This design was run with a modified .lib file in place of the original IHP SG13G2 PDK's. Gate delays, capacitances and power were changed (see the excerpt below), so these are not the results of the original IHP SG13G2. The PDK's .lef, .gds and wire RC files are unchanged.

**config.mk**
```make
export PLATFORM = ihp-sg13g2
export DESIGN_NAME = uart_rx_fifo_flat
export DESIGN_NICKNAME = d
export VERILOG_FILES = /design/src/rtl/uart_rx_fifo_if.sv /design/src/rtl/uart_rx_fifo.sv /design/src/flat_wrapper.sv
export SDC_FILE = /design/constraint.sdc
export NUM_CORES = 1
export LEC_CHECK = 0
export BUFFER_PORTS_ARGS = -buffer_cell sg13g2_buf_2
export CAP_MARGIN = 20
export CORE_MARGIN = 30
export CORE_UTILIZATION = 35
export CTS_CLUSTER_SIZE = 6
export DETAILED_ROUTE_END_ITERATION = 12
export GPL_TIMING_DRIVEN = 0
export LIB_FILES = /design/modified/sg13g2_stdcell_typ_1p20V_25C.lib
export PLACE_DENSITY = 0.49
export SLEW_MARGIN = 20
export SYNTH_ARGS = -nofsm -noshare
export SYNTH_HDL_FRONTEND = slang
export SYNTH_SLANG_ARGS = --single-unit
```
**constraint.sdc**
```tcl
create_clock -name clk -period 3.3 [get_ports clk]
set_input_delay 0.165 -clock clk [delete_from_list [all_inputs] [get_ports clk]]
set_output_delay 0.165 -clock clk [all_outputs]
set_load 0.05 [all_outputs]
```
**src/rtl/uart_rx_fifo_if.sv**
```systemverilog
// ---------------------------------------------------------------------------
// uart_rx_fifo_if
//
// Groups every signal of the receive FIFO except clk/rst.
//
// Receiver side:
//   dataOut[8:0]   character held by the receiver
//   dataReceived   the receiver's holding register is valid (level)
//   parityError    parity error on the held character
//   breakCond      the held character is a break condition.
//                  The receiver calls this "break", which is a reserved word.
//   overflow       the receiver lost a character (level)
//   receiveData    one-cycle acknowledge pulse back to the receiver
//
// Host side:
//   rdData[10:0]   head entry {breakCond, parityError, data}; 0 when empty
//   rdValid        the FIFO is not empty
//   rdEn           pop the head entry
//   count          occupancy, from 0 to 2^DEPTH_LOG2
//   full           occupancy equals the depth
//   rxOverflow     sticky receiver-overflow flag
//   fifoStall      sticky flag: a character waited while the FIFO was full
//   clearStatus    clears both sticky flags
//
// Modports:
//   master         the environment, which is the receiver plus the host
//   slave          the FIFO
// ---------------------------------------------------------------------------
interface uart_rx_fifo_if #(
    parameter int DEPTH_LOG2 = 4
);
    logic [8:0]          dataOut;
    logic                dataReceived;
    logic                parityError;
    logic                breakCond;
    logic                overflow;
    logic                receiveData;
    logic [10:0]         rdData;
    logic                rdValid;
    logic                rdEn;
    logic [DEPTH_LOG2:0] count;
    logic                full;
    logic                rxOverflow;
    logic                fifoStall;
    logic                clearStatus;

    modport master (
        output dataOut, dataReceived, parityError, breakCond, overflow,
               rdEn, clearStatus,
        input  receiveData, rdData, rdValid, count, full, rxOverflow, fifoStall
    );

    modport slave (
        input  dataOut, dataReceived, parityError, breakCond, overflow,
               rdEn, clearStatus,
        output receiveData, rdData, rdValid, count, full, rxOverflow, fifoStall
    );
endinterface

```
**src/rtl/uart_rx_fifo.sv**
```systemverilog
// ---------------------------------------------------------------------------
// uart_rx_fifo
//
// Receive buffer that sits directly after UartReceiver. Each completed
// character is taken from the receiver's holding register. The FIFO pulses
// receiveData to acknowledge it, and stores the character with its error
// flags in a circular buffer. The host reads the buffer through a
// show-ahead port. Sticky flags record receiver overflow and FIFO-full
// back-pressure.
//
// Ports:
//   clk   rising-edge clock
//   rst   asynchronous, active-high reset
//   bus   uart_rx_fifo_if.slave. It carries the receiver handshake, the host
//         read port and the status flags.
// ---------------------------------------------------------------------------
module uart_rx_fifo #(
    parameter int DEPTH_LOG2 = 4
) (
    input  logic          clk,
    input  logic          rst,
    uart_rx_fifo_if.slave bus
);
    localparam int DEPTH = 1 << DEPTH_LOG2;
    localparam logic [DEPTH_LOG2:0] FULL_COUNT = {1'b1, {DEPTH_LOG2{1'b0}}};

    typedef enum logic [1:0] {
        S_IDLE,
        S_ACK,
        S_WAIT
    } state_t;

    state_t                state;
    state_t                state_next;
    logic [10:0]           mem [DEPTH];
    logic [DEPTH_LOG2-1:0] wr_ptr;
    logic [DEPTH_LOG2-1:0] rd_ptr;
    logic [DEPTH_LOG2:0]   occupancy;
    logic                  ack_q;
    logic                  overflow_q;
    logic                  stall_q;
    logic                  capture;
    logic                  stall_seen;
    logic                  pop;
    logic                  is_full;
    logic                  is_empty;

    assign is_full  = (occupancy == FULL_COUNT);
    assign is_empty = (occupancy == '0);
    assign pop      = bus.rdEn && !is_empty;

    // Capture decision and next state.
    // A character is taken only from IDLE. The FSM then passes through ACK,
    // where receiveData is high. It waits in WAIT until the receiver has
    // dropped dataReceived, so one held character is never captured twice.
    // The full test uses the occupancy at the start of the cycle. A pop in
    // the same cycle therefore does not make room for a capture until the
    // next cycle.
    always_comb begin
        state_next = state;
        capture    = 1'b0;
        stall_seen = 1'b0;
        case (state)
            S_IDLE: begin
                if (bus.dataReceived) begin
                    if (!is_full) begin
                        capture    = 1'b1;
                        state_next = S_ACK;
                    end else begin
                        stall_seen = 1'b1;
                    end
                end
            end
            S_ACK: begin
                state_next = S_WAIT;
            end
            S_WAIT: begin
                if (!bus.dataReceived) begin
                    state_next = S_IDLE;
                end
            end
            default: begin
                state_next = S_IDLE;
            end
        endcase
    end

    // State register and registered acknowledge.
    // receiveData is high only in the cycle after a capture. The reset is
    // asynchronous, so it drops at once if reset arrives mid-handshake.
    always_ff @(posedge clk or posedge rst) begin
        if (rst) begin
            state <= S_IDLE;
            ack_q <= 1'b0;
        end else begin
            state <= state_next;
            ack_q <= capture;
        end
    end

    // Storage array.
    // It is not reset. Whatever it holds after reset is unreachable,
    // because the pointers and the occupancy restart at zero.
    always_ff @(posedge clk) begin
        if (capture) begin
            mem[wr_ptr] <= {bus.breakCond, bus.parityError, bus.dataOut};
        end
    end

    // Pointers and occupancy.
    // The pointers wrap at the depth without extra logic. The occupancy is
    // kept as its own counter, which gives full and empty directly.
    // A capture and a pop in the same cycle leave the occupancy unchanged.
    always_ff @(posedge clk or posedge rst) begin
        if (rst) begin
            wr_ptr    <= '0;
            rd_ptr    <= '0;
            occupancy <= '0;
        end else begin
            if (capture) begin
                wr_ptr <= wr_ptr + 1'b1;
            end
            if (pop) begin
                rd_ptr <= rd_ptr + 1'b1;
            end
            case ({capture, pop})
                2'b10:   occupancy <= occupancy + 1'b1;
                2'b01:   occupancy <= occupancy - 1'b1;
                default: occupancy <= occupancy;
            endcase
        end
    end

    // Sticky status flags.
    // If a flag's set condition is true in the same cycle as clearStatus,
    // the set wins. A condition that is still present cannot be hidden by
    // a clear.
    always_ff @(posedge clk or posedge rst) begin
        if (rst) begin
            overflow_q <= 1'b0;
            stall_q    <= 1'b0;
        end else begin
            if (bus.overflow) begin
                overflow_q <= 1'b1;
            end else if (bus.clearStatus) begin
                overflow_q <= 1'b0;
            end
            if (stall_seen) begin
                stall_q <= 1'b1;
            end else if (bus.clearStatus) begin
                stall_q <= 1'b0;
            end
        end
    end

    assign bus.receiveData = ack_q;
    assign bus.rdData      = is_empty ? 11'd0 : mem[rd_ptr];
    assign bus.rdValid     = !is_empty;
    assign bus.count       = occupancy;
    assign bus.full        = is_full;
    assign bus.rxOverflow  = overflow_q;
    assign bus.fifoStall   = stall_q;
endmodule

```
**src/flat_wrapper.sv**
```systemverilog
// flat-port wrapper written by rule: the top's interface ports become plain ports
module uart_rx_fifo_flat 
#(
    parameter int DEPTH_LOG2 = 4
)
  (clk, rst, bus_dataOut, bus_dataReceived, bus_parityError, bus_breakCond, bus_overflow, bus_rdEn, bus_clearStatus, bus_receiveData, bus_rdData, bus_rdValid, bus_count, bus_full, bus_rxOverflow, bus_fifoStall);
  uart_rx_fifo_if #(.DEPTH_LOG2(DEPTH_LOG2)) bus_i ();
  input  logic clk;
  input  logic rst;
  input wire logic [$bits(bus_i.dataOut)-1:0] bus_dataOut;
  input wire logic [$bits(bus_i.dataReceived)-1:0] bus_dataReceived;
  input wire logic [$bits(bus_i.parityError)-1:0] bus_parityError;
  input wire logic [$bits(bus_i.breakCond)-1:0] bus_breakCond;
  input wire logic [$bits(bus_i.overflow)-1:0] bus_overflow;
  input wire logic [$bits(bus_i.rdEn)-1:0] bus_rdEn;
  input wire logic [$bits(bus_i.clearStatus)-1:0] bus_clearStatus;
  output wire logic [$bits(bus_i.receiveData)-1:0] bus_receiveData;
  output wire logic [$bits(bus_i.rdData)-1:0] bus_rdData;
  output wire logic [$bits(bus_i.rdValid)-1:0] bus_rdValid;
  output wire logic [$bits(bus_i.count)-1:0] bus_count;
  output wire logic [$bits(bus_i.full)-1:0] bus_full;
  output wire logic [$bits(bus_i.rxOverflow)-1:0] bus_rxOverflow;
  output wire logic [$bits(bus_i.fifoStall)-1:0] bus_fifoStall;
  assign bus_i.dataOut = bus_dataOut;
  assign bus_i.dataReceived = bus_dataReceived;
  assign bus_i.parityError = bus_parityError;
  assign bus_i.breakCond = bus_breakCond;
  assign bus_i.overflow = bus_overflow;
  assign bus_i.rdEn = bus_rdEn;
  assign bus_i.clearStatus = bus_clearStatus;
  assign bus_receiveData = bus_i.receiveData;
  assign bus_rdData = bus_i.rdData;
  assign bus_rdValid = bus_i.rdValid;
  assign bus_count = bus_i.count;
  assign bus_full = bus_i.full;
  assign bus_rxOverflow = bus_i.rxOverflow;
  assign bus_fifoStall = bus_i.fifoStall;
  uart_rx_fifo #(.DEPTH_LOG2(DEPTH_LOG2)) u_core (.clk(clk), .rst(rst), .bus(bus_i));
endmodule
```
**ihp-sg13g2_excerpts/config.mk**
```make
# Excerpt of ihp-sg13g2/config.mk
# A value set with ?= is a default, which the design's own settings replace.
export DONT_USE_CELLS += \
sg13g2_lgcp_1 \
sg13g2_sighold \
sg13g2_slgcp_1 \
sg13g2_dfrbp_2
export CORE_MARGIN ?= 17.5
export PLACE_DENSITY ?= 0.65
export MIN_ROUTING_LAYER    ?= Metal2
export MAX_ROUTING_LAYER    ?= Metal5
```
**ihp-sg13g2_excerpts/tech.lef**
```lef
# Excerpt of ihp-sg13g2/lef/sg13g2_tech.lef
LAYER Metal2
  TYPE ROUTING ;
  DIRECTION VERTICAL ;
  PITCH 0.48 ;
  WIDTH 0.20 ;
END Metal2
LAYER Metal3
  TYPE ROUTING ;
  DIRECTION HORIZONTAL ;
  PITCH 0.42 ;
  WIDTH 0.20 ;
END Metal3
LAYER Metal4
  TYPE ROUTING ;
  DIRECTION VERTICAL ;
  PITCH 0.48 ;
  WIDTH 0.20 ;
END Metal4
LAYER Metal5
  TYPE ROUTING ;
  DIRECTION HORIZONTAL ;
  PITCH 0.42 ;
  WIDTH 0.20 ;
END Metal5
# Excerpt of ihp-sg13g2/lef/sg13g2_stdcell.lef
SITE CoreSite
  CLASS CORE ;
  SIZE 0.48 BY 3.78 ;
END CoreSite
```
**ihp-sg13g2_excerpts/setRC.tcl**
```tcl
# Excerpt of ihp-sg13g2/setRC.tcl
# Resistance in kohm and capacitance in pF, per um of wire. Final timing uses extracted values instead.
set_layer_rc -layer Metal2 -resistance 2.53519E-03 -capacitance 1.69121E-04
set_layer_rc -layer Metal3 -resistance 1.54329E-03 -capacitance 1.82832E-04
set_layer_rc -layer Metal4 -resistance 6.31424E-04 -capacitance 1.66454E-04
set_layer_rc -layer Metal5 -resistance 6.84051E-04 -capacitance 8.57431E-05
set_wire_rc -signal -resistance 2.07259E-03 -capacitance 1.73072E-04
set_wire_rc -clock -resistance 2.48603E-03 -capacitance 1.44812E-04
```
**ihp-sg13g2_excerpts/modified/cells.lib**
```liberty
/* modified .lib: these are not the original PDK's values */
/* An excerpt, not the whole library; the values are the modified ones that the flow read. It holds,
   for a selection of cell families, the type with the most instances after synthesis of run 1. It
   also covers part of the worst setup path after synthesis of run 1. Delay tables are given for
   some arcs of that path, cut to the rows and columns near its slews and loads. The other tables
   are samples, cut to their first index points. Other cells, attributes and tables are omitted. */
/* /design/modified/sg13g2_stdcell_typ_1p20V_25C.lib (modified) */
library (sg13g2_stdcell_typ_1p20V_25C) {
  delay_model : table_lookup;
  capacitive_load_unit (1,pf);
  leakage_power_unit : "1pW";
  time_unit : "1ns";
  voltage_unit : "1V";
  nom_voltage : 1.2;
  power_lut_template (POWER_7x7ds1) {
    variable_1 : input_transition_time;
    variable_2 : total_output_net_capacitance;
  }
  lu_table_template (TIMING_DELAY_7x7ds1) {
    variable_1 : input_net_transition;
    variable_2 : total_output_net_capacitance;
  }
  power_lut_template (passive_POWER_7x1ds1) {
    variable_1 : input_transition_time;
  }
  cell (sg13g2_a21oi_1) {
    area : 9.072;
    cell_leakage_power : 83.5682;
    pin (Y) {
      direction : "output";
      function : "!((A1*A2)+B1)";
      max_capacitance : 0.3;
      timing () {
        related_pin : "A1";
        timing_sense : negative_unate;
        timing_type : combinational;
        cell_rise (TIMING_DELAY_7x7ds1) {
          index_1 ("0.0186, 0.0966, 0.174");
          index_2 ("0.001, 0.0234");
          values ( \
            "0.0408119, 0.155472", \
            "0.0632036, 0.183711", \
            "0.0754608, 0.207453" \
          );
        }
      }
    }
    pin (A1) {
      direction : "input";
      capacitance : 0.00337559;
    }
    pin (A2) {
      direction : "input";
      capacitance : 0.00341543;
    }
    pin (B1) {
      direction : "input";
      capacitance : 0.00322368;
    }
  }
  cell (sg13g2_and2_1) {
    area : 9.072;
    cell_leakage_power : 107.336;
    pin (X) {
      direction : "output";
      function : "(A*B)";
      max_capacitance : 0.3;
      timing () {
        related_pin : "A";
        timing_sense : positive_unate;
        timing_type : combinational;
        cell_rise (TIMING_DELAY_7x7ds1) {
          index_1 ("0.0186, 0.0966, 0.174");
          index_2 ("0.001, 0.0234");
          values ( \
            "0.08022, 0.163449", \
            "0.11917, 0.203576", \
            "0.144729, 0.230136" \
          );
        }
      }
    }
    pin (A) {
      direction : "input";
      capacitance : 0.00241543;
    }
    pin (B) {
      direction : "input";
      capacitance : 0.00240931;
    }
  }
  cell (sg13g2_buf_16) {
    area : 45.36;
    pin (X) {
      direction : "output";
      function : "A";
      max_capacitance : 4.8;
      timing () {
        related_pin : "A";
        timing_sense : positive_unate;
        timing_type : combinational;
        cell_fall (TIMING_DELAY_7x7ds1) {
          index_1 ("0.174, 0.3294, 0.6408");
          index_2 ("0.001, 0.3744, 0.624");
          values ( \
            "0.0973019, 0.151725, 0.179636", \
            "0.125043, 0.183242, 0.211227", \
            "0.163009, 0.228393, 0.25681" \
          );
        }
      }
    }
    pin (A) {
      direction : "input";
      capacitance : 0.0228469;
    }
  }
  cell (sg13g2_buf_2) {
    area : 9.072;
    pin (X) {
      direction : "output";
      function : "A";
      max_capacitance : 0.6;
      timing () {
        related_pin : "A";
        timing_sense : positive_unate;
        timing_type : combinational;
        cell_rise (TIMING_DELAY_7x7ds1) {
          index_1 ("0.0186, 0.0966, 0.174");
          index_2 ("0.001, 0.0468");
          values ( \
            "0.0437333, 0.0984376", \
            "0.0729366, 0.128484", \
            "0.0918317, 0.148535" \
          );
        }
      }
    }
    pin (A) {
      direction : "input";
      capacitance : 0.00350981;
    }
  }
  cell (sg13g2_buf_4) {
    area : 14.5152;
    cell_leakage_power : 151.809;
    pin (X) {
      direction : "output";
      function : "A";
      max_capacitance : 1.2;
      internal_power () {
        related_pin : "A";
        rise_power (POWER_7x7ds1) {
          index_1 ("0.0186, 0.0966");
          index_2 ("0.001, 0.0936");
          values ( \
            "0.0174003, 0.0191182", \
            "0.0171454, 0.0183435" \
          );
        }
      }
    }
    pin (A) {
      direction : "input";
      capacitance : 0.00496088;
    }
  }
  cell (sg13g2_dfrbpq_1) {
    area : 48.9888;
    cell_leakage_power : 204.206;
    pin (Q) {
      direction : "output";
      function : "IQ";
      max_capacitance : 0.3;
      timing () {
        related_pin : "CLK";
        timing_sense : non_unate;
        timing_type : rising_edge;
        cell_fall (TIMING_DELAY_7x7ds1) {
          index_1 ("0.0186, 0.0966, 0.174");
          index_2 ("0.039, 0.0648, 0.108, 0.18");
          values ( \
            "0.224233, 0.27679, 0.364737, 0.511017", \
            "0.259075, 0.311605, 0.399412, 0.546117", \
            "0.282273, 0.334787, 0.422592, 0.568835" \
          );
        }
      }
    }
    pin (CLK) {
      direction : "input";
      capacitance : 0.00368367;
      internal_power () {
        rise_power (passive_POWER_7x1ds1) {
          index_1 ("0.0186, 0.0966");
          values ( \
            "0.0181168, 0.0174832" \
          );
        }
      }
    }
    pin (D) {
      direction : "input";
      capacitance : 0.00188809;
    }
    pin (RESET_B) {
      direction : "input";
      capacitance : 0.00676526;
    }
    ff (IQ,IQN) {
      clear : "RESET_B'";
      clocked_on : "CLK";
      next_state : "D";
    }
  }
  cell (sg13g2_inv_1) {
    area : 5.4432;
    cell_leakage_power : 48.5125;
    pin (Y) {
      direction : "output";
      function : "!(A)";
      max_capacitance : 0.3;
      timing () {
        related_pin : "A";
        timing_sense : negative_unate;
        timing_type : combinational;
        cell_rise (TIMING_DELAY_7x7ds1) {
          index_1 ("0.0186, 0.0966, 0.174");
          index_2 ("0.001, 0.0234, 0.039");
          values ( \
            "0.0160405, 0.0662196, 0.0999469", \
            "0.0310701, 0.0993556, 0.134427", \
            "0.0385783, 0.125603, 0.164765" \
          );
        }
      }
    }
    pin (A) {
      direction : "input";
      capacitance : 0.00372769;
    }
  }
  cell (sg13g2_mux2_1) {
    area : 18.144;
    cell_leakage_power : 113.316;
    pin (X) {
      direction : "output";
      function : "(!S*A0)+(S*A1)";
      max_capacitance : 0.3;
      timing () {
        related_pin : "A0";
        timing_sense : positive_unate;
        timing_type : combinational;
        cell_rise (TIMING_DELAY_7x7ds1) {
          index_1 ("0.0186, 0.0966");
          index_2 ("0.001, 0.0234, 0.039");
          values ( \
            "0.0855388, 0.162, 0.210062", \
            "0.12399, 0.200812, 0.248977" \
          );
        }
      }
      internal_power () {
        related_pin : "S";
        rise_power (POWER_7x7ds1) {
          index_1 ("0.0186, 0.0966");
          index_2 ("0.001, 0.0234, 0.039");
          values ( \
            "0.00880447, 0.00917365, 0.00920032", \
            "0.00871587, 0.00906633, 0.00912298" \
          );
        }
      }
    }
    pin (A0) {
      direction : "input";
      capacitance : 0.00261372;
    }
    pin (A1) {
      direction : "input";
      capacitance : 0.00271153;
    }
    pin (S) {
      direction : "input";
      capacitance : 0.00474729;
    }
  }
  cell (sg13g2_nand2b_1) {
    area : 9.072;
    pin (Y) {
      direction : "output";
      function : "!(!A_N*B)";
      max_capacitance : 0.3;
      timing () {
        related_pin : "B";
        timing_sense : negative_unate;
        timing_type : combinational;
        cell_rise (TIMING_DELAY_7x7ds1) {
          index_1 ("0.174, 0.3294");
          index_2 ("0.001, 0.0234, 0.039");
          values ( \
            "0.0714671, 0.181957, 0.235384", \
            "0.0914293, 0.240622, 0.307273" \
          );
        }
      }
    }
    pin (A_N) {
      direction : "input";
      capacitance : 0.00244398;
    }
    pin (B) {
      direction : "input";
      capacitance : 0.00329765;
    }
  }
  cell (sg13g2_nand3_1) {
    area : 9.072;
    cell_leakage_power : 39.2332;
    pin (Y) {
      direction : "output";
      function : "!(A*B*C)";
      max_capacitance : 0.3;
    }
    pin (A) {
      direction : "input";
      capacitance : 0.00313895;
    }
    pin (B) {
      direction : "input";
      capacitance : 0.00328034;
    }
    pin (C) {
      direction : "input";
      capacitance : 0.0032473;
    }
  }
  cell (sg13g2_nor2b_1) {
    area : 9.072;
    cell_leakage_power : 78.1548;
    pin (Y) {
      direction : "output";
      function : "!(A+!B_N)";
      max_capacitance : 0.3;
    }
    pin (A) {
      direction : "input";
      capacitance : 0.00397593;
    }
    pin (B_N) {
      direction : "input";
      capacitance : 0.00308166;
    }
  }
  cell (sg13g2_nor4_2) {
    area : 21.7728;
    pin (Y) {
      direction : "output";
      function : "!(A+B+C+D)";
      max_capacitance : 0.6;
      timing () {
        related_pin : "A";
        timing_sense : negative_unate;
        timing_type : combinational;
        cell_rise (TIMING_DELAY_7x7ds1) {
          index_1 ("0.0186, 0.0966, 0.174");
          index_2 ("0.001, 0.0468");
          values ( \
            "0.101196, 0.351364", \
            "0.124361, 0.375029", \
            "0.139516, 0.392805" \
          );
        }
      }
    }
    pin (A) {
      direction : "input";
      capacitance : 0.00783208;
    }
    pin (B) {
      direction : "input";
      capacitance : 0.00777534;
    }
    pin (C) {
      direction : "input";
      capacitance : 0.007714;
    }
    pin (D) {
      direction : "input";
      capacitance : 0.0075262;
    }
  }
  cell (sg13g2_o21ai_1) {
    area : 9.072;
    cell_leakage_power : 67.1192;
    pin (Y) {
      direction : "output";
      function : "!((A1+A2)*B1)";
      max_capacitance : 0.3;
      timing () {
        related_pin : "A1";
        timing_sense : negative_unate;
        timing_type : combinational;
        cell_fall (TIMING_DELAY_7x7ds1) {
          index_1 ("0.0186, 0.0966");
          index_2 ("0.0234, 0.039, 0.0648");
          values ( \
            "0.111693, 0.162816, 0.24714", \
            "0.139478, 0.190971, 0.275444" \
          );
        }
      }
    }
    pin (A1) {
      direction : "input";
      capacitance : 0.0043493;
    }
    pin (A2) {
      direction : "input";
      capacitance : 0.00430937;
    }
    pin (B1) {
      direction : "input";
      capacitance : 0.00414042;
    }
  }
  cell (sg13g2_or4_2) {
    area : 16.3296;
    cell_leakage_power : 90.1451;
    pin (X) {
      direction : "output";
      function : "(A+B+C+D)";
      max_capacitance : 0.6;
      timing () {
        related_pin : "A";
        timing_sense : positive_unate;
        timing_type : combinational;
        cell_rise (TIMING_DELAY_7x7ds1) {
          index_1 ("0.0186, 0.0966, 0.174");
          index_2 ("0.001, 0.0468");
          values ( \
            "0.0738292, 0.14567", \
            "0.116944, 0.189022", \
            "0.14833, 0.222119" \
          );
        }
      }
    }
    pin (A) {
      direction : "input";
      capacitance : 0.0033383;
    }
    pin (B) {
      direction : "input";
      capacitance : 0.00324367;
    }
    pin (C) {
      direction : "input";
      capacitance : 0.00320255;
    }
    pin (D) {
      direction : "input";
      capacitance : 0.00309148;
    }
  }
  cell (sg13g2_tiehi) {
    area : 7.2576;
    cell_leakage_power : 22.0651;
    pin (L_HI) {
      direction : "output";
      function : "1";
    }
  }
  cell (sg13g2_xnor2_1) {
    area : 14.5152;
    cell_leakage_power : 114.913;
    pin (Y) {
      direction : "output";
      function : "!(A^B)";
      max_capacitance : 0.3;
      timing () {
        related_pin : "A";
        timing_sense : non_unate;
        timing_type : combinational;
        cell_rise (TIMING_DELAY_7x7ds1) {
          index_1 ("0.0186, 0.0966");
          index_2 ("0.001, 0.0234, 0.039");
          values ( \
            "0.0473246, 0.162181, 0.240422", \
            "0.0712859, 0.190167, 0.268725" \
          );
        }
      }
    }
    pin (A) {
      direction : "input";
      capacitance : 0.0059591;
    }
    pin (B) {
      direction : "input";
      capacitance : 0.00539361;
    }
  }
}
```
(results with the modified .lib)
* The excerpt's cells in the synthesized netlist of run 1
** Cells by type
- dfrbpq_1 :: number 194, area of all instances 9503.8 um^2
- mux2_1 :: number 172, area of all instances 3120.8 um^2
- buf_4 :: number 18, area of all instances 261.3 um^2
- a21oi_1 :: number 18, area of all instances 163.3 um^2
- nor2b_1 :: number 14, area of all instances 127.0 um^2
- nand3_1 :: number 12, area of all instances 108.9 um^2
- o21ai_1 :: number 12, area of all instances 108.9 um^2
- xnor2_1 :: number 9, area of all instances 130.6 um^2
- nand2b_1 :: number 7, area of all instances 63.5 um^2
- inv_1 :: number 7, area of all instances 38.1 um^2
- or4_2 :: number 6, area of all instances 98.0 um^2
- buf_2 :: number 4, area of all instances 36.3 um^2
- nor4_2 :: number 2, area of all instances 43.5 um^2
- and2_1 :: number 2, area of all instances 18.1 um^2
- buf_16 :: number 1, area of all instances 45.4 um^2
- tiehi :: number 1, area of all instances 7.3 um^2
- types not in the excerpt (20) :: number 129, area of all instances 2741.1 um^2
- all cells :: number 608, area of all instances 16615.8 um^2

* Worst setup path after synthesis of run 1, arc by arc
Ideal clock, no wire load.
** Launch
- Path type :: reg-to-output
- Launch clock arrival :: 0.0000 ns
** Arc by arc
- dfrbpq_1 :: timing arc CLK -> Q, transitions rise -> fall, slew at the input 0.0000 ns, load capacitance 0.0725 pF, arc delay 0.2841 ns, output arrival 0.2841 ns
- buf_16 :: timing arc A -> X, transitions fall -> fall, slew at the input 0.2069 ns, load capacitance 0.0366 pF, arc delay 0.1084 ns, output arrival 0.3926 ns
- nor4_2 :: timing arc A -> Y, transitions fall -> rise, slew at the input 0.0239 ns, load capacitance 0.0199 pF, arc delay 0.2061 ns, output arrival 0.5986 ns
- nand2_2 :: timing arc B -> Y, transitions rise -> fall, slew at the input 0.2212 ns, load capacitance 0.0692 pF, arc delay 0.2912 ns, output arrival 0.8898 ns
- nand2b_1 :: timing arc B -> Y, transitions fall -> rise, slew at the input 0.2448 ns, load capacitance 0.0080 pF, arc delay 0.1208 ns, output arrival 1.0106 ns
- buf_2 :: timing arc A -> X, transitions rise -> rise, slew at the input 0.0945 ns, load capacitance 0.0448 pF, arc delay 0.1252 ns, output arrival 1.1358 ns
- o21ai_1 :: timing arc A1 -> Y, transitions rise -> fall, slew at the input 0.0785 ns, load capacitance 0.0500 pF, arc delay 0.2204 ns, output arrival 1.3563 ns
** At the end point
- Data arrival time :: 1.3563 ns
- Required time :: 3.1350 ns
- Slack :: 1.7787 ns

(results with the modified .lib)
==> impl_results.md, run 1 <==
- Worst Hold Path EP: u_core.mem[3][2]
- Drt first pass iters: 4
- Critical Path RT: 3.13 ns
- Clk slew on worst S/H paths: 0.03 ns
- Failing checks: fanout limit
- Cell area after layout: 20150 um^2
- Mapped Area: 16620 um^2
- Mapped Cells: 608
- CP max FO: 8
- Final Hold Vio Count: 0
- Pwr per Cell Area: 643.2 nW/um^2
- Metal2 Wirelength: 19640 um
- Yosys cell types: 36
- Dpl hpwl: 27570 um
- #FFs+latches synth: 194
- Inserted Diodes: 0
- Largest net degree at the start of global routing: 17
- Pins over their fanout limit: 1
- Reg2Reg Depth: 9
- Max-slew violations: 0
- Vias post-DR: 5604
- Initial detailed-routing violation count: 242
- Std-Cell Rows: 57
- WL/cell: 38.85 um
- Share of post-route cells with drive strength above 1: 0.1492
- Hold_sp: bus_dataOut[2]
- Top layer in use: Metal4
- CTS buffer count: 49
- Pwr Total: 12.96 mW
- Nets: 942
- Syn avg cell area: 27.33 um^2
- Core area: 46850 um^2
- GPL Wtd Cong: 0.4956
- Clk root buf: buf_8
- Top cell type by total area after synthesis: dfrbpq_1
- Critical path class: register to output pin
- CTS tree: built
- Die H: 277.9 um
- Die Footprint: 77220 um^2
- Global-route wire length before repair: 52130 um
- DRT antenna net count: 0
- Setup violators final: 0
- Startpoint class of the critical path: register
- Final Cycle Share: 0.8147
- Leakage: 703.1 nW
- Worst path cell trace: buf_4 -> buf_1 -> buf_4 -> buf_1 -> buf_4 -> buf_1 -> mux4_1 -> a22oi_1 -> o21ai_1 -> buf_2
- Clock Latency Late Sink: 0.32 ns
- GRT overflow: 0
- Cell Area, Placed: 18600 um^2
- Maximum clock path buffer count: 3
- Final Util: 0.4300
- Measured slew at the worst slew-check pin: 0.4023 ns
- Syn. warnings: 1
- Worst-case vdd ir drop: 0.008977 V
- Detailed Route WL: 35940 um
- Well tap count: 0
- Initial Util: 0.3547
- H-tree depth: 5
- Slowest cell on crit path: mux4_1
- Slowest stage delay, CP: 0.36 ns
- Reg-to-Reg End: u_core.rd_ptr[3]
- Sequential share of the synthesized area: 0.5720
- Status: finished with violations
- Clock Skew: 0.003303 ns
- Tmin final: 2.688 ns
- Metal4 wire length: 870 um
- Share of the synthesized area in the top cell type: 0.5720
- # IOs: 38
- Worst Path Arrival: 2.52 ns
- Horiz. Die Dim: 277.9 um
- Hold WC Path Type: primary input to register
- RR Startpoint: u_core.rd_ptr[1]
- Sink Count: 194
- Critical Path End Type: output pin
- Relative slew slack: 0.8396
- Main area contributors after synthesis: dfrbpq_1, mux2_1, mux4_1, buf_4, buf_8
- Unrepaired setup endpoints after global routing: false
- Cells on Worst Hold Path: 2
- Vias in the first global route: 6215
- IO Port Bufs: 36
- Initial antenna violation count: 0
- Syn-to-layout area delta: 21.24%
- Setup_tns: 0 ns
- R2r setup slk: 1.22 ns
- GRT Util Overall: 0.06224
- WL Metal3: 15420 um
- # DRC: 0
- Max Clk Rate: 372.0 MHz
- Max-Cap Viols: 0
- Average vias per placed instance: 6.058
==> worst max-delay path by stage <==
| stage | start | end | slack [ns] |
|---|---|---|---|
| 3_3_place_gp | u_core.rd_ptr[2] | bus_rdData[7] | 1.58 |
| 6_report | u_core.rd_ptr[1] | bus_rdData[7] | 0.61 |
| 5_1_grt | u_core.rd_ptr[1] | bus_rdData[7] | 0.43 |
| 4_1_cts | u_core.rd_ptr[1] | bus_rdData[7] | 0.54 |
| 2_1_floorplan | u_core.bus.count[0] | bus_rdData[0] | 1.78 |
| 3_5_place_dp | u_core.rd_ptr[1] | bus_rdData[7] | 0.90 |
==> area by class of cell <==
type / count / area [um^2]
fill: 2695 / 26700
sequential: 194 / 9504
buffer: 52 / 747.5
multi-input combinational: 353 / 6309
clock inverter: 2 / 10.89
timing repair buffer: 91 / 743.9
clock buffer: 49 / 1504
tie: 176 / 1277
inverter: 8 / 48.99
==> cell families after synthesis <==
family,share of synthesized area
buffers and inverters,0.04794
other,0.0004368
XOR/XNOR,0.008736
AO/OA/AOI/OAI,0.02662
multiplexers,0.2983
AND/OR/NAND/NOR,0.04597
flip-flops,0.5720
==> synth_stat cells, drive strengths merged <==
library cell	count
a21o	2
a21oi	18
a221oi	1
a22oi	12
and2	2
buf	41
dfrbpq	194
dlygate4sd2	11
inv	8
mux2	180
mux4	44
nand2	9
nand2b	7
nand3	12
nand4	2
nor2	3
nor2b	15
nor3	8
nor4	7
o21ai	12
or2	1
or4	8
tiehi	1
xnor2	9
xor2	1
==> power breakdown <==
part / switching [mW] / internal, mW / total (mW)
Clock: 0.894 / 1.40 / 2.30
Sequential: 0.327 / 7.34 / 7.66
Combinational: 1.46 / 1.54 / 3.00
==> placed cells by master (no fill, tap or decap), types with 4 or more instances in the layout <==
master	netlist	layout
nor3_1	8	8
buf_1	11	64
or4_2	6	6
o21ai_1	12	12
mux4_1	44	44
nand3_1	12	12
nand2_1	5	5
a22oi_1	12	12
xnor2_1	9	9
dfrbpq_1	194	194
nand2b_1	7	7
buf_4	18	18
a21oi_1	18	18
buf_8	7	40
mux2_2	8	8
buf_2	4	40
tiehi	1	176
nor2b_1	14	14
mux2_1	172	172
inv_1	7	9
nand2_2	4	4
buf_16	1	17
nor4_1	5	5
dlygate4sd2_1	11	11
==> routing by layer <==
metal,vias up,track usage
Metal2,2634,0.1544
Metal1,2915,-
Metal3,55,0.09692
Metal5,-,0
Metal4,0,0.003951
==> sequential cells by signal (all words and copies together), names as in the netlist <==
register and cells:
u_core.wr_ptr 4, u_core.bus.rxOverflow 1, u_core.rd_ptr 4, u_core.bus.count 5
u_core.bus.receiveData 1, u_core.bus.fifoStall 1, u_core.state 2, u_core.mem 176
==> worst max-delay path: cells and delay by family (launching register included) <==
family / cells / cell delay (ns)
compound gates: 2 / 0.23
buf+inv: 7 / 1.44
flops: 1 / 0.16
mux: 1 / 0.36
==> timing repair <==
item                                   in CTS  in global routing
hold buffers                                2                  0
gates resized for setup                     0                  0
setup buffers                               0                  0
endpoints found under the hold margin       2                  0
==> stage by stage <==
step / hold slack [ns] / std cells / setup slack (ns)
2_1_floorplan: 0.2524 / 783 / 1.779
3_3_place_gp: 0.2683 / 819 / 1.576
3_5_place_dp: 0.2765 / 872 / 0.9046
4_1_cts: 0.04714 / 925 / 0.5442
5_1_grt: 0.04397 / 925 / 0.4254
6_report: 0.07419 / 925 / 0.6116
Power figures use the tool's default switching activity.
==> run 2: changes to the inputs <==
==> constraint.sdc (replaced) <==
create_clock -name clk -period 2.6 [get_ports clk]
set_input_delay 0.13 -clock clk [delete_from_list [all_inputs] [get_ports clk]]
set_output_delay 0.13 -clock clk [all_outputs]
set_load 0.05 [all_outputs]
(results with the modified .lib)
==> run 2 against run 1 <==
Against the previous run: the run still ends with fanout limit unresolved; largest cell class unchanged; register-to-register slack worse by 0.50 ns; combinational power grew 27%; critical path depth did not move; clock skew is essentially flat; clock power increased by 27%; critical endpoint unchanged; flip-flop and latch count did not move; first-iteration DRC count shrank 11%; global-route usage is the same; power grew 27%; setup slack lost 0.35 ns.
==> impl_results.md, run 2 (synthesis results as in run 1) <==
- Largest net degree at the start of global routing: 17
- Vias in the first global route: 6215
- Unrepaired setup endpoints after global routing: false
- Sw Pwr: 3.395 mW
- Pins over their fanout limit: 1
- Initial antenna violation count: 0
- Slowest cell on crit path: mux4_1
- Cells on Worst Hold Path: 2
- Inserted Diodes: 0
- Max Clk Rate: 428.4 MHz
- CTS buffer count: 49
- Int Pwr: 13.05 mW
- # DRC: 0
- Cell Area, Placed: 18600 um^2
- Critical Path RT: 2.47 ns
- GRT Util Overall: 0.06224
- Initial Util: 0.3547
- Setup violators final: 0
- Status: finished with violations
- Maximum clock path buffer count: 3
- WL/cell: 38.76 um
- Core area: 46850 um^2
- Drt first pass iters: 4
- GRT overflow: 0
- IO Port Bufs: 36
- Critical Path End Type: output pin
- Clk pwr share: 0.177
- Max-Cap Viols: 0
- Share of post-route cells with drive strength above 1: 0.1512
- Reg2Reg Depth: 11
- Cell Count, Final, Fillers Out: 926
- Comb pwr share: 0.231
- Final Cycle Share: 0.8978
- Max-slew violations: 0
- Commonest non-fill, non-tap cell in the layout: dfrbpq_1
- Setup_tns: 0 ns
- CP bufs+invs: 7
- Horiz. Die Dim: 277.9 um
- Sink Count: 194
- Global-route wire length before repair: 52130 um
- Initial detailed-routing violation count: 215
- Slowest stage delay, CP: 0.31 ns
- CP Launch Point: u_core.rd_ptr[1]
- Clk root buf: buf_8
- Nets: 943
- H-tree depth: 5
- Worst-case vdd ir drop: 0.01133 V
- Syn-to-layout area delta: 21.36%
- Worst Hold Path EP: u_core.mem[6][2]
- Die H: 277.9 um
- Average vias per placed instance: 6.147
- Tmin final: 2.334 ns
- Failing checks: fanout limit
- Seq. cell area: 9504 um^2
- Leakage: 702.6 nW
- Pwr Total: 16.44 mW
- CTS tree: built
- Std-Cell Rows: 57
- Final Hold Vio Count: 0
- Critical path class: register to output pin
- Dpl hpwl: 27570 um
- Reg-to-Reg End: u_core.mem[10][2]
- Worst path cell trace: buf_4 -> buf_1 -> buf_4 -> buf_2 -> buf_4 -> buf_2 -> mux4_1 -> a22oi_1 -> o21ai_1 -> buf_2
- Relative slew slack: 0.8458
- Die Footprint: 77220 um^2
- Hold WC Path Type: primary input to register
- Cell area after layout: 20170 um^2
- Most frequent cells in the layout: dfrbpq_1, tiehi, mux2_1, buf_1, mux4_1
- Measured slew at the worst slew-check pin: 0.3866 ns
- Multi-input logic area: 6309 um^2
- Worst Path Arrival: 2.20 ns
- Vias post-DR: 5692
- CP delay by family, top: buffers and inverters
- Largest register FFs: 176
- RR Startpoint: u_core.bus.count[0]
- Placed cells: 872
- Clk slew on worst S/H paths: 0.02 ns
- DRT antenna net count: 0
- Detailed Route WL: 35890 um
- R2r setup slk: 0.72 ns
- GPL Wtd Cong: 0.4956
- Switching Share: 0.2065
- Fin Hold WS: 0.03946 ns
- Reg with most FFs: u_core.mem
- Startpoint class of the critical path: register
- CP max FO: 8
- Reg power frac: 0.591
- # IOs: 38
- Well tap count: 0
- FILL cells: 2697
- Pwr per Cell Area: 815.4 nW/um^2
- Clock Latency Late Sink: 0.32 ns
- Hold_sp: bus_dataOut[2]
- Clock Skew: 0.003416 ns
## run 2: cell count changes in the layout (fill, tap and decap cells not counted), sizes merged
cell | before | now
dlygate4sd3 | 2 | 3
## run 2: worst max path at each step
stage                                to  slack, ns  cells past startpoint
after floorplan           bus_rdData[0]       1.11                      6
after global placement    bus_rdData[7]       0.91                      7
after detailed placement  bus_rdData[7]       0.24                     10
after CTS                 bus_rdData[7]       0.05                     10
after global routing      bus_rdData[5]       0.09                     10
final                     bus_rdData[7]       0.27                     10
## run 2: area by class of cell
type,count,area share
tie cells,176,0.06334
inverters,8,0.002429
repair buffers,92,0.03788
multi-input cells,353,0.3128
clock buffers,49,0.07459
clock inverters,2,0.0005399
flip-flops and latches,194,0.4713
plain buffers,52,0.03707
## run 2: per-layer routing
metal	vias to the layer above	routed length [um]	GRT usage
Metal5	-	42	0
Metal2	2657	19550	0.1544
Metal1	2920	-	-
Metal4	10	954	0.003951
Metal3	105	15350	0.09692
## run 2: worst reg2reg max path, stage delays in order, from the launching register on
cell and delay [ns]:
dfrbpq_1 0.20, buf_16 0.08, buf_1 0.12, nor4_2 0.25, nand2_2 0.16, inv_4 0.05, buf_8 0.06, buf_1 0.13
or4_2 0.17, buf_8 0.07, buf_1 0.22, mux2_1 0.25
## run 2: through the flow
step	util	worst slack (ns)
floorplan	-	1.114
global placement	0.3888	0.9112
detailed placement	0.3970	0.2396
CTS	0.4304	0.04523
global route	0.4304	0.08574
finish	0.4304	0.2657
## run 2: what timing repair did
action	in CTS	in global routing
hold buffers	3	0
setup endpoints to repair	6	6
setup buffers	0	0
pin swaps	0	0
resized for setup	1	1
hold endpoints to repair	2	0
## run 2: power groups by stage
stage               combinational (mW)  sequential, mW  clock [mW]
global route                      4.10            9.80        3.07
detailed placement                3.84            9.78           0
global placement                  3.67            9.72           0
finish                            3.80            9.72        2.92
CTS                               3.87            9.73        2.95
floorplan                         2.78            9.69           0
==> run 3: changes to the inputs <==
--- a/config.mk
+++ b/config.mk
@@ -7,6 +7,7 @@
 export LEC_CHECK = 0
 export BUFFER_PORTS_ARGS = -buffer_cell sg13g2_buf_2
 export CAP_MARGIN = 20
+export CORE_ASPECT_RATIO = 0.5
 export CORE_MARGIN = 30
 export CORE_UTILIZATION = 35
 export CTS_CLUSTER_SIZE = 6
(results with the modified .lib)
==> run 3 against run 2 <==
Against the previous run: the flow still finishes with violations (fanout limit); critical path type unchanged; sequential power is essentially flat; count of clock-buffer cells in the layout is the same; sequential share of layout area shrank 1.6 points; cell count shrank 0.22%; wire length grew 1.8%; critical path depth is the same; worst hold slack gained 0.028 ns; largest power group unchanged; fmax grew 3.2%; register-to-register slack lost 0.05 ns.
==> impl_results.md, run 3 (synthesis results as in run 1) <==
- Std-Cell Rows: 40
- Maximum clock path buffer count: 3
- Seq. cell area: 9504 um^2
- Initial Util: 0.3572
- Failing checks: fanout limit
- Final Util: 0.4482
- Fin Hold WS: 0.06782 ns
- Well tap count: 0
- Worst path cell trace: buf_4 -> buf_1 -> buf_4 -> buf_2 -> buf_4 -> buf_2 -> mux4_1 -> a22oi_1 -> o21ai_1 -> buf_2
- Max Clk Rate: 442.2 MHz
- Multi-input logic area: 6309 um^2
- H-tree depth: 5
- Drt first pass iters: 4
- Commonest non-fill, non-tap cell in the layout: dfrbpq_1
- Dpl hpwl: 27600 um
- Largest net degree at the start of global routing: 17
- Status: finished with violations
- Average vias per placed instance: 6.022
- Pins over their fanout limit: 1
- Pwr Total: 17.55 mW
- CP delay by family, top: buffers and inverters
- CP max FO: 8
- Largest register FFs: 176
- Leakage: 687.8 nW
- Tmin final: 2.261 ns
- # DRC: 0
- Sink Count: 194
- Initial detailed-routing violation count: 181
- Final Hold Vio Count: 0
- Pwr per Cell Area: 841.5 nW/um^2
- Clk root buf: buf_16
- Unrepaired setup endpoints after global routing: false
- Hold WC Path Type: primary input to register
- Horiz. Die Dim: 368.1 um
- Max-Cap Viols: 0
- Die H: 214.1 um
- Postcts setup bufs: 0
- Critical Path End Type: output pin
- Die Footprint: 78810 um^2
- Slowest cell on crit path: mux4_1
- Startpoint class of the critical path: register
- Reg with most FFs: u_core.mem
- Final Cycle Share: 0.8698
- CTS tree: built
- Max-slew violations: 0
- Clock Skew: 0.008119 ns
- Most frequent cells in the layout: dfrbpq_1, tiehi, mux2_1, buf_1, buf_16
- CP bufs+invs: 7
- FILL cells: 2622
- IO Port Bufs: 36
- Inserted Diodes: 0
- Worst-case vdd ir drop: 0.007443 V
- Share of post-route cells with drive strength above 1: 0.1526
- # IOs: 38
- GRT overflow: 0
- Detailed Route WL: 36540 um
- Slowest stage delay, CP: 0.32 ns
- Clk slew on worst S/H paths: 0.02 ns
- Syn-to-layout area delta: 25.50%
- Core area: 46520 um^2
- Measured slew at the worst slew-check pin: 0.3841 ns
- Nets: 941
- Relative slew slack: 0.8468
- Worst Path Arrival: 2.13 ns
- GPL Wtd Cong: 0.4570
- GRT Util Overall: 0.06239
- Cell Count, Final, Fillers Out: 924
- Setup_tns: 0 ns
- CTS buffer count: 49
- Setup violators final: 0
- Placed cells: 872
- DRT antenna net count: 0
- Critical Path RT: 2.47 ns
- Vias post-DR: 5564
- Initial antenna violation count: 0
- Global-route wire length before repair: 52800 um
- Clock Latency Late Sink: 0.25 ns
- Critical path class: register to output pin
- Vias in the first global route: 6370
- WL/cell: 39.54 um
## run 3: power by group
part | internal (mW) | switching (mW) | total [mW]
Combinational | 1.95 | 1.84 | 3.80
Sequential | 9.32 | 0.406 | 9.73
Clock | 2.66 | 1.36 | 4.02
## run 3: area by class of cell
| type | instances | area share |
|---|---|---|
| Sequential cell | 194 | 0.4558 |
| Multi-Input combinational cell | 353 | 0.3025 |
| Clock buffer | 49 | 0.1066 |
| Tie cell | 176 | 0.06125 |
| Buffer | 52 | 0.03585 |
| Timing Repair Buffer | 90 | 0.03515 |
| Inverter | 8 | 0.002349 |
| Clock inverter | 2 | 0.0005221 |
## run 3: per-layer routing
layer   wire length [um]  share of wire  track usage
Metal5                 0              0            0
Metal4               382          0.010            0
Metal3             19220           0.53       0.1187
Metal2             16930           0.46       0.1317
## run 3: repair_timing
item | in CTS | in global routing
setup endpoints to repair | 6 | 4
endpoints found under the hold margin | 1 | 0
hold buffers | 1 | 0
gates resized for setup | 1 | 2
gates cloned | 0 | 0
## run 3: worst min-delay path, delay by kind of cell
kind	cells	cell delay [ns]
AND/OR/NAND/NOR	1	0.04
AO/OA/AOI/OAI	1	0.03
buffers and inverters	2	0.07
## run 3: path summary, 6_finish.rpt
path / depth (start not counted) / slack [ns] / from / end
worst max-delay path: 10 / 0.34 / u_core.rd_ptr[1] / bus_rdData[4]
worst min-delay path: 4 / 0.07 / bus_clearStatus / u_core.bus.fifoStall
max in group asynchronous: 4 / 1.96 / rst / u_core.wr_ptr[0]
worst max register to register: 11 / 0.67 / u_core.bus.count[0] / u_core.mem[7][2]
worst min register to register: 2 / 0.28 / u_core.bus.fifoStall / u_core.bus.fifoStall
min in group asynchronous: 2 / 0.13 / rst / u_core.bus.receiveData
## run 3: per-stage QoR
stage | cell area (um^2) | setup WS [ns]
floorplan | 17890 | 1.114
global placement | 18210 | 0.8113
detailed placement | 18600 | 0.1858
CTS | 20850 | 0.04116
global route | 20850 | 0.09255
finish | 20850 | 0.3385
